--- src/rtl/imem_loader.sv ---
// Instruction-memory loader: parses a framed byte stream (length, data, XOR checksum)
// and writes little-endian packed 32-bit words into the imem write port.
module imem_loader #(
    parameter int                ADDR_W    = 12,
    parameter logic [ADDR_W-1:0] BASE_ADDR = '0
) (
    input  logic              clk,
    input  logic              rst,
    input  logic              start,
    input  logic [7:0]        in_data,
    input  logic              in_valid,
    output logic              in_ready,
    output logic              mem_we,
    output logic [ADDR_W-1:0] mem_a,
    output logic [31:0]       mem_d,
    output logic              busy,
    output logic              done,
    output logic              err,
    output logic [2:0]        dbg_state
);

    // Stream handshake: a byte moves only in a cycle where in_valid and in_ready
    // are both high; in_ready depends on state alone, never on in_valid.
    localparam logic [2:0] S_IDLE = 3'd0;
    localparam logic [2:0] S_LEN0 = 3'd1;
    localparam logic [2:0] S_LEN1 = 3'd2;
    localparam logic [2:0] S_DATA = 3'd3;
    localparam logic [2:0] S_CSUM = 3'd4;
    localparam logic [2:0] S_DONE = 3'd5;

    localparam logic [16:0] MAX_LEN = 17'd1 << ADDR_W;

    logic [2:0]        state_q,    state_d;
    logic [7:0]        len_lo_q,   len_lo_d;
    logic [15:0]       len_q,      len_d;
    logic [1:0]        byte_cnt_q, byte_cnt_d;
    logic [15:0]       word_idx_q, word_idx_d;
    logic [23:0]       word_q,     word_d;
    logic [7:0]        csum_q,     csum_d;
    logic              mem_we_q,   mem_we_d;
    logic [ADDR_W-1:0] mem_a_q,    mem_a_d;
    logic [31:0]       mem_d_q,    mem_d_d;
    logic              err_q,      err_d;

    logic        xfer;
    logic        active;
    logic [15:0] len_rx;

    assign active = (state_q == S_LEN0) || (state_q == S_LEN1) ||
                    (state_q == S_DATA) || (state_q == S_CSUM);
    assign xfer   = in_valid && active;
    assign len_rx = {in_data, len_lo_q};

    always_comb begin
        state_d    = state_q;
        len_lo_d   = len_lo_q;
        len_d      = len_q;
        byte_cnt_d = byte_cnt_q;
        word_idx_d = word_idx_q;
        word_d     = word_q;
        csum_d     = csum_q;
        mem_we_d   = 1'b0;
        mem_a_d    = mem_a_q;
        mem_d_d    = mem_d_q;
        err_d      = err_q;

        case (state_q)
            S_IDLE, S_DONE: begin
                if (start) begin
                    state_d    = S_LEN0;
                    err_d      = 1'b0;
                    csum_d     = 8'h00;
                    byte_cnt_d = 2'd0;
                    word_idx_d = 16'd0;
                    word_d     = 24'h0;
                end
            end
            S_LEN0: begin
                if (xfer) begin
                    len_lo_d = in_data;
                    state_d  = S_LEN1;
                end
            end
            S_LEN1: begin
                if (xfer) begin
                    len_d = len_rx;
                    if ({1'b0, len_rx} > MAX_LEN) begin
                        // Oversized frame: reject before any word is written.
                        state_d = S_DONE;
                        err_d   = 1'b1;
                    end else if (len_rx == 16'd0) begin
                        state_d = S_CSUM;
                    end else begin
                        state_d = S_DATA;
                    end
                end
            end
            S_DATA: begin
                if (xfer) begin
                    csum_d = csum_q ^ in_data;
                    if (byte_cnt_q == 2'd3) begin
                        mem_we_d   = 1'b1;
                        mem_d_d    = {in_data, word_q};
                        mem_a_d    = BASE_ADDR + word_idx_q[ADDR_W-1:0];
                        byte_cnt_d = 2'd0;
                        if (word_idx_q == len_q - 16'd1) begin
                            state_d = S_CSUM;
                        end else begin
                            word_idx_d = word_idx_q + 16'd1;
                        end
                    end else begin
                        case (byte_cnt_q)
                            2'd0:    word_d[7:0]   = in_data;
                            2'd1:    word_d[15:8]  = in_data;
                            default: word_d[23:16] = in_data;
                        endcase
                        byte_cnt_d = byte_cnt_q + 2'd1;
                    end
                end
            end
            S_CSUM: begin
                if (xfer) begin
                    err_d   = (in_data != csum_q);
                    state_d = S_DONE;
                end
            end
            default: begin
                state_d = S_IDLE;
            end
        endcase
    end

    always_ff @(posedge clk or posedge rst) begin
        if (rst) begin
            state_q    <= S_IDLE;
            len_lo_q   <= 8'h00;
            len_q      <= 16'd0;
            byte_cnt_q <= 2'd0;
            word_idx_q <= 16'd0;
            word_q     <= 24'h0;
            csum_q     <= 8'h00;
            mem_we_q   <= 1'b0;
            mem_a_q    <= '0;
            mem_d_q    <= 32'h0;
            err_q      <= 1'b0;
        end else begin
            state_q    <= state_d;
            len_lo_q   <= len_lo_d;
            len_q      <= len_d;
            byte_cnt_q <= byte_cnt_d;
            word_idx_q <= word_idx_d;
            word_q     <= word_d;
            csum_q     <= csum_d;
            mem_we_q   <= mem_we_d;
            mem_a_q    <= mem_a_d;
            mem_d_q    <= mem_d_d;
            err_q      <= err_d;
        end
    end

    assign in_ready  = active;
    assign busy      = active;
    assign done      = (state_q == S_DONE);
    assign err       = err_q;
    assign mem_we    = mem_we_q;
    assign mem_a     = mem_a_q;
    assign mem_d     = mem_d_q;
    assign dbg_state = state_q;

endmodule

--- config.mk ---
export PLATFORM = asap7
export DESIGN_NAME = imem_loader
export DESIGN_NICKNAME = d
export VERILOG_FILES = /design/src/rtl/imem_loader.sv
export SDC_FILE = /design/constraint.sdc
export NUM_CORES = 1
export LEC_CHECK = 0
export BUFFER_PORTS_ARGS = -buffer_cell BUFx2_ASAP7_75t_R
export CAP_MARGIN = 20
export CORE_MARGIN = 1
export CORE_UTILIZATION = 60
export CORNER = WC
export CTS_CLUSTER_DIAMETER = 20
export DETAILED_ROUTE_END_ITERATION = 8
export PLACE_DENSITY = 0.78
export SLEW_MARGIN = 25
export SYNTH_ARGS = -nofsm -noshare
export SYNTH_HDL_FRONTEND = slang
export SYNTH_SLANG_ARGS = --single-unit
--- constraint.sdc ---
# times in ps, capacitances in fF
create_clock -name clk -period 1330 [get_ports clk]
set_clock_uncertainty 15 [all_clocks]
set_input_delay 332.5 -clock clk [delete_from_list [all_inputs] [get_ports clk]]
set_output_delay 332.5 -clock clk [all_outputs]
set_load 5 [all_outputs]
* Word-level counts from Yosys, hierarchy flattened
Cells that the tools add are included.
** Storage, ports and cells
- Register bits :: 123
- Logic and storage cells :: 98
** Cells by class
- Equality and inequality tests :: 22
- Order comparisons :: 1
- Multiplexer cells :: 37
- Add/sub/neg operators :: 3
- Reduce and logical (&&, ||, !) cells :: 21
- Bitwise gates (word level) :: 1
** Operators by type and width (number)
- $mux 24 :: 3
- $mux 16 :: 4
- $pmux 24 s2 :: 1
- $mux 8 :: 5
- $pmux 16 s2 :: 1
- $mux 3 :: 9
- $reduce_and 5->1 :: 5
- $add 16x1->16 const B :: 1
- $eq 16x16->1 :: 1
- $gt 16x13->1 const B :: 1
- $logic_not 16->1 :: 1
- $ne 2x2->1 const B :: 8
- $pmux 8 s2 :: 1
- $sub 16x1->16 const B :: 1
- $pmux 3 s5 :: 1
- $ne 2x1->1 const B :: 5
- $ne 8x8->1 :: 1
- $xor 8x8->8 :: 1
- $mux 1 :: 7
- $reduce_and 7->1 :: 1
- $eq 3x2->1 const B :: 2
- $eq 3x3->1 const B :: 2
- $mux 2 :: 3
- $reduce_and 3->1 :: 2
- other kinds (14) :: 18

* Longest topological paths before layout
Gate-level depths: netlist of the first run.
- Depth after elaboration :: 7
- Mapped depth :: 10

* Worst setup path after synthesis of the first run
Ideal clock, no wire load.
- Path kind :: in2reg
- Start point :: input port in_data[7]
- End point :: register err_q (netlist: err)
- Setup time :: 34.5 ps
- Arrival :: 668.4 ps
- Path buffers :: 1
- Data required time :: 1280.5 ps
- Setup slack :: 612.1 ps
- Stages on the path :: 8
- Cell sequence :: BUFx2 OR5x1 OR3x1 AND2x2 OA21x2 OA211x2 NOR2x1 AO21x1
** On the way
- Cells in the longest elaborated chain, start to end :: 3
- Elaborated cells on any way between the ends :: 6
** Ends and longest elaborated chain
- start: declaration :: RTL line 10 : input logic [7:0] in_data,
- $gt 16x13->1 / $ne 8x8->1 (equally long branches) :: RTL line 87, 123
- $ne 2x1->1 (no line) / $mux 1 (equally long branches)
- $reduce_and 5->1 (no line) / $pmux 1 s3 (equally long branches)
- end signal: assignment :: RTL line 157 : err_q <= err_d;
- end: declaration :: RTL line 43 : logic err_q, err_d;
Parallel ways exist; a longest one is shown, timed or not. The select of a mux whose other input is x is not followed.
A chain may end at the register's enable or synchronous reset.

* Worst setup path in the final report of the first run
- Start point :: register state_q[2] (netlist: dbg_state[2])
- End point :: register word_idx_q[1]
** On the way
- Cells in the longest elaborated chain, start to end :: 7
- Elaborated cells on any way between the ends :: 18
** Ends and longest elaborated chain
- start: declaration :: RTL line 33 : logic [2:0] state_q, state_d;
- start signal: assignment :: RTL line 147 : state_q <= state_d;
- $eq 3x1->1 / $eq 3x2->1 (equally long branches) :: RTL line 49 : assign active = (state_q == S_LEN0) || (state_q == S_LEN1) ||
- $logic_or 1x1->1 (2 in series) :: RTL line 49
- $logic_or 1x1->1 :: RTL line 50 : (state_q == S_DATA) || (state_q == S_CSUM);
- $logic_and 1x1->1 :: RTL line 51 : assign xfer = in_valid && active;
- $ne 2x2->1 (no line)
- $reduce_and 5->1 (no line)
- end signal: assignment :: RTL line 151 : word_idx_q <= word_idx_d;
- end: declaration :: RTL line 37 : logic [15:0] word_idx_q, word_idx_d;
Parallel ways exist; a longest one is shown, timed or not.

==> results of run 1 <==
critical path, cell delays in order, from the launching register on:
cell	delay [ps]
DFFASRHQNx1	145
INVx1	84
OR3x1	135
OR4x1	130
INVx4	110
OA21x2	114
NOR2x2	73
OAI22x1	35
where the power goes:
part	switching [µW]	internal, µW
Combinational	78.1	69.3
Sequential	27.3	114
Clock	37.0	52.4
per-layer routing:
layer  vias up  wire [µm]
M1        2446          -
M5           0         36
M6           0          0
M2        3645        661
M4          46        204
M3         453        893
M7           -          0
sequential cells by signal, indices dropped and copies added (netlist names):
register    flops
byte_cnt_q      2
csum_q          8
dbg_state       3
err             1
len_lo_q        8
len_q          16
mem_a          12
mem_d          32
mem_we          1
word_idx_q     16
word_q         24
cell type report:
cell class / instances / area [µm²]
Clock buffer: 21 / 4.02
Clock inverter: 11 / 1.04
Multi-Input combinational cell: 430 / 43.7
Tie cell: 123 / 5.38
Inverter: 84 / 3.76
Timing Repair Buffer: 65 / 4.78
Fill cell: 798 / 45.6
Sequential cell: 123 / 46.6
Tap cell: 92 / 2.68
worst max-delay path by stage:
| stage | endpoint | slack [ps] | depth (start not counted) | from |
|---|---|---|---|---|
| floorplan | byte_cnt_q[0]$_DFFE_PP0P_ | 399 | 1 | rst |
| global placement | word_idx_q[1]$_DFFE_PP0P_ | 438 | 7 | in_valid |
| detailed placement | word_idx_q[1]$_DFFE_PP0P_ | 427 | 7 | in_valid |
| CTS | word_idx_q[1]$_DFFE_PP0P_ | 450 | 7 | dbg_state[2]$_DFFE_PP0P_ |
| global route | word_idx_q[1]$_DFFE_PP0P_ | 408 | 7 | dbg_state[2]$_DFFE_PP0P_ |
| finish | word_idx_q[1]$_DFFE_PP0P_ | 425 | 7 | dbg_state[2]$_DFFE_PP0P_ |
placed cells by master (no fill, tap or decap), types with 4 or more instances in the layout:
cell         instances
BUFx2               65
AOI21x1             13
OR5x1                4
AND4x1               5
XOR2x2               6
XNOR2x2             19
OAI22x1             11
NOR2x1              43
AO21x1              44
TIEHIx1            123
INVx1               82
AO221x1              6
BUFx10              18
OR4x1               11
AND3x1              19
OA21x2              83
OR3x1               24
OA211x2              6
OAI21x1              7
DFFASRHQNx1        123
INVx4                6
NAND2x1             78
OR2x2               12
AND2x2              22
kinds of logic after synthesis:
family	Yosys count
AND/OR/NAND/NOR	227
flip-flops	123
AO/OA/AOI/OAI	178
other	1
XOR/XNOR	25
buffers and inverters	126
stage by stage:
step / instances / cell area, µm² / worst slack, ps / hold slack, ps
2_1_floorplan: 802 / 103 / 399 / 73.6
3_3_place_gp: 917 / 107 / 438 / 76.5
3_5_place_dp: 917 / 107 / 427 / 77.5
4_1_cts: 949 / 112 / 450 / 77.9
5_1_grt: 949 / 112 / 408 / 79.6
6_report: 949 / 112 / 425 / 77.2
==> results by group, run 1 <==
Logic synthesis
  – Synthesized cell area: 97.4 µm²
  – Top-area cell type share of the netlist area: 0.479
  – Adder-Cell Fraction of Synth Area: 0
  – Compound-Gate Fraction of Synth Area: 0.195
  – Part of the Yosys area used for sequential elements: 0.479
  – Area leader, netlist: DFFASRHQNx1
  – Synth Warn #: 1
  – Largest family of logic cells by synthesized area: simple AND/OR/NAND/NOR gates
  – Simple-gate area share of the yosys netlist: 0.213
  – Xor/xnor cell area share of the yosys netlist: 0.0412
  – Async S/R FF share, synth: 1.00
  – Synthesized instance count: slightly below 700
  – Post-synth top cells: DFFASRHQNx1 (123), INVx1 (84), OA21x2 (83), NAND2x1 (78), AO21x1 (44)
  – Area contributors post-synth: DFFASRHQNx1 (48%), OA21x2 (8.7%), NAND2x1 (7.0%), AO21x1 (4.0%), NOR2x1 (3.9%)
  – Most frequent cell after synthesis: DFFASRHQNx1
  – Yosys cell types: 37
  – Ys flop type: DFFASRHQNx1
  – Register bit total from synthesis: 123
  – Syn avg cell area: 0.143 µm²

Cells and area
  – Syn-to-layout area delta: 15.0%
  – Fin util: 0.711
  – Nets: ~860
  – Share of cells above drive strength 1: 0.296
  – Ant diodes: 0

Power and ir drop
  – Cell Pwr Density: 3390 nW/µm²
  – Worst VDD drop: 0.00114 V
  – Leakage: about 1.1 µW
  – Total power: between 300 and 400 µW

Detailed routing
  – Routed via count: between 6000 and 7000
  – Routed WL: 1800 µm
  – Antenna Violating Nets Remaining: 0
  – Initial DRC Count: 190
  – Vias per cell: 6.94
  – DRT Pass-1 Iters: 4
  – DRC Markers: 0
  – Routed len/inst: 1.89 µm

Setup path
  – CP arrival: 971 ps
  – Critical path class: flop to flop
  – Setup crit end kind: flop
  – Critical path fanouts, max: roughly 50
  – FF-to-FF path depth: 7
  – FF-to-FF End: word_idx_q[1]$_DFFE_PP0P_
  – Crit Reg-Reg Startpoint: dbg_state[2]$_DFFE_PP0P_
  – Setup crit start kind: flop
  – Worst Path Required: ~1400 ps
  – Worst reg2reg setup slack: roughly 430 ps

Clocking
  – TritonCTS clock tree: built
  – Clock Root Buffer: BUFx4
  – Postcts setup bufs: 0
  – CTS clk-pin slew, worst paths: roughly 22 ps
  – Sinks on Clock Net: roughly 120
  – Clock tree buffer depth: 2
  – CTS Buf Count: 17
  – Worst skew pair latency: between 100 and 150 ps
  – Hold buffers post-CTS: 0
  – H-tree depth: 4
  – Resized Gates After CTS: 0

Worst hold path
  – Hold path depth: 1
  – Hold_sp: csum_q[4]$_DFFE_PP0P_
  – Worst Hold End: csum_q[4]$_DFFE_PP0P_
  – Min-delay worst type: flop to flop

Timing
  – RSZ-0062 raised after global routing: no
  – Period utilization: 0.680
  – Minimum clock period: between 900 and 1000 ps
  – Final Hold Viols: 0
  – TNS Setup: 0 ps
  – Max Freq: 1110 MHz
  – Slew Viols, Final: 0
  – Slew headroom: 0.273
  – Worst-Margin Slew: 233 ps
  – Final setup fails: 0

GRT
  – GRT busiest layer: M2
  – GRT overflow: 0
  – M2 usage: 0.250
  – GRT M4 Usage: 0.0330
  – Total GRT Usage: 0.105
  – M3 Use GR: 0.208
  – Global-route wire length before repair: 2900 µm
  – Largest net degree at the start of global routing: 71
  – Vias in the first global route: 6069

Placement
  – IO Port Bufs: 63
  – Gpl congestion: approximately 0.57
  – Placed wire-length estimate: 1290 µm

Floorplan
  – Starting Density: 0.618
  – Die Y: 14.7 µm
  – Total core area: 158 µm²
  – # IOs: 64
  – Die X-Extent: 14.7 µm
  – Num rows: 46
  – Die area: 217 µm²

Status
  – Outcome: finished, final reports clean

Run
  – Max_cap viols: 0
Note: power is estimated with default switching activity, not from simulation.
==> inputs of run 2 (changes only) <==
--- a/config.mk
+++ b/config.mk
@@ -5,6 +5,7 @@
 export SDC_FILE = /design/constraint.sdc
 export NUM_CORES = 1
 export LEC_CHECK = 0
+export ABC_AREA = 1
 export BUFFER_PORTS_ARGS = -buffer_cell BUFx2_ASAP7_75t_R
 export CAP_MARGIN = 20
 export CORE_MARGIN = 1
==> constraint.sdc (replaced) <==
# times in ps, capacitances in fF
create_clock -name clk -period 915 [get_ports clk]
set_clock_uncertainty 15 [all_clocks]
set_input_delay 228.75 -clock clk [delete_from_list [all_inputs] [get_ports clk]]
set_output_delay 228.75 -clock clk [all_outputs]
set_load 5 [all_outputs]
==> run 2 against run 1 <==
  * Setup slack got worse by 170 ps
  * Routed wire length up 6.0%
  * Critical path type is now flop to primary output
  * Highest routed layer unchanged
  * Largest cell class is now multi-input gates
  * Critical path depth is 3 lower
==> results by group, run 2 <==
Timing
  – Max Freq: 1520 MHz
  – Final Hold Viols: 0
  – Slew headroom: 0.292
  – TNS Setup: 0 ps
  – Worst-Margin Slew: 226 ps
  – Minimum clock period: 660 ps
  – RSZ-0062 raised after global routing: no
  – Final setup margin: 255 ps
  – Period utilization: 0.721
  – Slew Viols, Final: 0
  – Final setup fails: 0

Floorplan
  – Die area: 225 µm²
  – Total core area: around 160 µm²
  – Die Y: 15.0 µm
  – Num rows: 47
  – Starting Density: 0.618
  – # IOs: 64
  – Die X-Extent: 15.0 µm

Placement
  – Gpl congestion: 0.559
  – Placed wire-length estimate: 1420 µm
  – DP Worst Slack: 271 ps
  – IO Port Bufs: 63

GRT
  – GRT overflow: 0
  – Vias in the first global route: approximately 6400
  – Largest net degree at the start of global routing: 51
  – Global-route wire length before repair: approximately 3100 µm
  – Total GRT Usage: 0.107

Power and ir drop
  – Worst VDD drop: roughly 0.0017 V
  – Leakage: 1.23 µW
  – Cell Pwr Density: 4170 nW/µm²

Logic synthesis
  – Yosys cell types: 30
  – Async S/R FF share, synth: 1.00
  – Ys flop type: DFFASRHQNx1
  – Most frequent cell after synthesis: INVx1
  – Area leader, netlist: DFFASRHQNx1
  – Syn avg cell area: 0.137 µm²
  – Part of the Yosys area used for sequential elements: 0.459
  – Area contributors post-synth: DFFASRHQNx1 (46%), AO21x1 (7.7%), AND3x1 (6.8%), NAND2x1 (6.1%), INVx1 (5.3%)
  – Post-synth top cells: INVx1 (124), DFFASRHQNx1 (123), AO21x1 (90), AND3x1 (79), NAND2x1 (71)
  – Top-area cell type share of the netlist area: 0.459
  – Register bit total from synthesis: 123
  – Synthesized instance count: 743
  – Synthesized cell area: ~100 µm²
  – Synth Warn #: 1

Clocking
  – CTS clk-pin slew, worst paths: 22 ps
  – Sinks on Clock Net: 123
  – TritonCTS clock tree: built
  – Worst skew pair latency: 123 ps
  – Hold buffers post-CTS: 0
  – Postcts setup bufs: 0
  – Resized Gates After CTS: 0
  – CTS Buf Count: 17
  – Clock Root Buffer: BUFx4
  – H-tree depth: 4
  – Clock tree buffer depth: 2

Detailed routing
  – Routed len/inst: roughly 1.8 µm
  – Initial DRC Count: 160
  – Antenna Violating Nets Remaining: 0
  – DRT Pass-1 Iters: 3
  – Wl on M2: 688 µm
  – Vias per cell: 6.69
  – M3 wire length: 939 µm
  – DRC Markers: 0
  – M4 routed WL: 226 µm
  – Routed WL: 1900 µm
  – Routed via count: just under 7000

Cells and area
  – Nets: 938
  – # fillers: 820
  – Max reg flops: 32
  – Share of cells above drive strength 1: 0.194
  – Ant diodes: 0
  – Syn-to-layout area delta: 16.5%
  – Commonest non-fill, non-tap cells in the layout: DFFASRHQNx1 (123), TIEHIx1 (123), INVx1 (122), AO21x1 (90), AND3x1 (79)

Setup path
  – Crit-path cells: INVx2, OR3x1, NAND2x1, BUFx2
  – Slowest-stage cell, CP: DFFASRHQNx1
  – CP max stage delay: 110 ps
  – CP bufs+invs: 2
  – Setup crit end kind: primary output
  – Setup crit start kind: flop
  – CP arrival: around 420 ps
  – Critical path fanouts, max: 5
  – Critical path class: flop to primary output
  – CP top delay family: flip-flops
  – Worst Path Required: approximately 670 ps

Worst hold path
  – Min-delay worst type: flop to flop

Run
  – Max_cap viols: 0

Status
  – Outcome: finished, final reports clean
==> run 2: where the power goes <==
part           leakage [µW]  switching, µW  internal (µW)
logic                 0.884            128           78.1
registers             0.242           22.6            130
clock network         0.103           54.7           79.0
==> run 2: stage by stage <==
step	util	hold WS (ps)	power, µW	instance area [µm²]	instances
global route	0.720	75.2	510	118	1033
global placement	0.682	70.7	354	112	993
detailed placement	0.688	71.8	360	113	1001
finish	0.720	70.7	493	118	1033
CTS	0.720	71.7	494	118	1033
floorplan	-	64.0	334	107	865
==> run 2: layout make-up <==
| cell class | count | area [µm²] | share of cell area |
|---|---|---|---|
| Sequential cell | 123 | 46.6 | 0.394 |
| Inverter | 127 | 5.66 | 0.0478 |
| Tie cell | 123 | 5.38 | 0.0455 |
| Clock inverter | 10 | 0.991 | 0.00838 |
| Timing Repair Buffer | 78 | 6.05 | 0.0511 |
| Clock buffer | 22 | 4.20 | 0.0355 |
| Tap cell | 94 | 2.74 | 0.0232 |
| Multi-Input combinational cell | 456 | 46.7 | 0.395 |
==> run 2: routing by layer <==
layer,global-route usage,vias up,share of wire
M2,0.253,3793,0.36
M3,0.215,447,0.49
M4,0.0275,52,0.12
M6,0,0,0
M1,-,2621,-
M7,0,-,0
M5,0.0282,0,0.025
==> run 2: worst reg2reg max path, stage by stage, from the launching register on <==
cell	delay (ps)
DFFASRHQNx1	127
NAND2x2	59
NOR2x2	45
NAND2x2	33
NOR2x1	30
AND2x2	42
NOR2x1	21
NOR2x1	19
NAND2x1	23
NOR2x1	25
AOI21x1	42
BUFx3	49
BUFx3	39
OAI21x1	19
NAND2x1	25
==> run 2: worst paths after layout <==
path	startpoint	end	slack, ps	cells past startpoint
worst max-delay path	dbg_state[1]$_DFFE_PP0P_	in_ready	255	4
worst min-delay path	csum_q[7]$_DFFE_PP0P_	csum_q[7]$_DFFE_PP0P_	71	1
worst max register to register	len_q[1]$_DFFE_PP0P_	word_idx_q[1]$_DFFE_PP0P_	269	14
worst min register to register	csum_q[7]$_DFFE_PP0P_	csum_q[7]$_DFFE_PP0P_	71	1
max in group asynchronous	rst	word_q[15]$_DFFE_PP0P_	558	3
min in group asynchronous	rst	mem_d[8]$_DFFE_PP0P_	134	2
==> run 2: kinds of logic after synthesis <==
logic type | Yosys count | synth area share
AO/OA/AOI/OAI | 166 | 0.166
XOR/XNOR | 31 | 0.0489
buffers and inverters | 163 | 0.0811
flip-flops | 123 | 0.459
other | 1 | 0.000431
AND/OR/NAND/NOR | 259 | 0.245
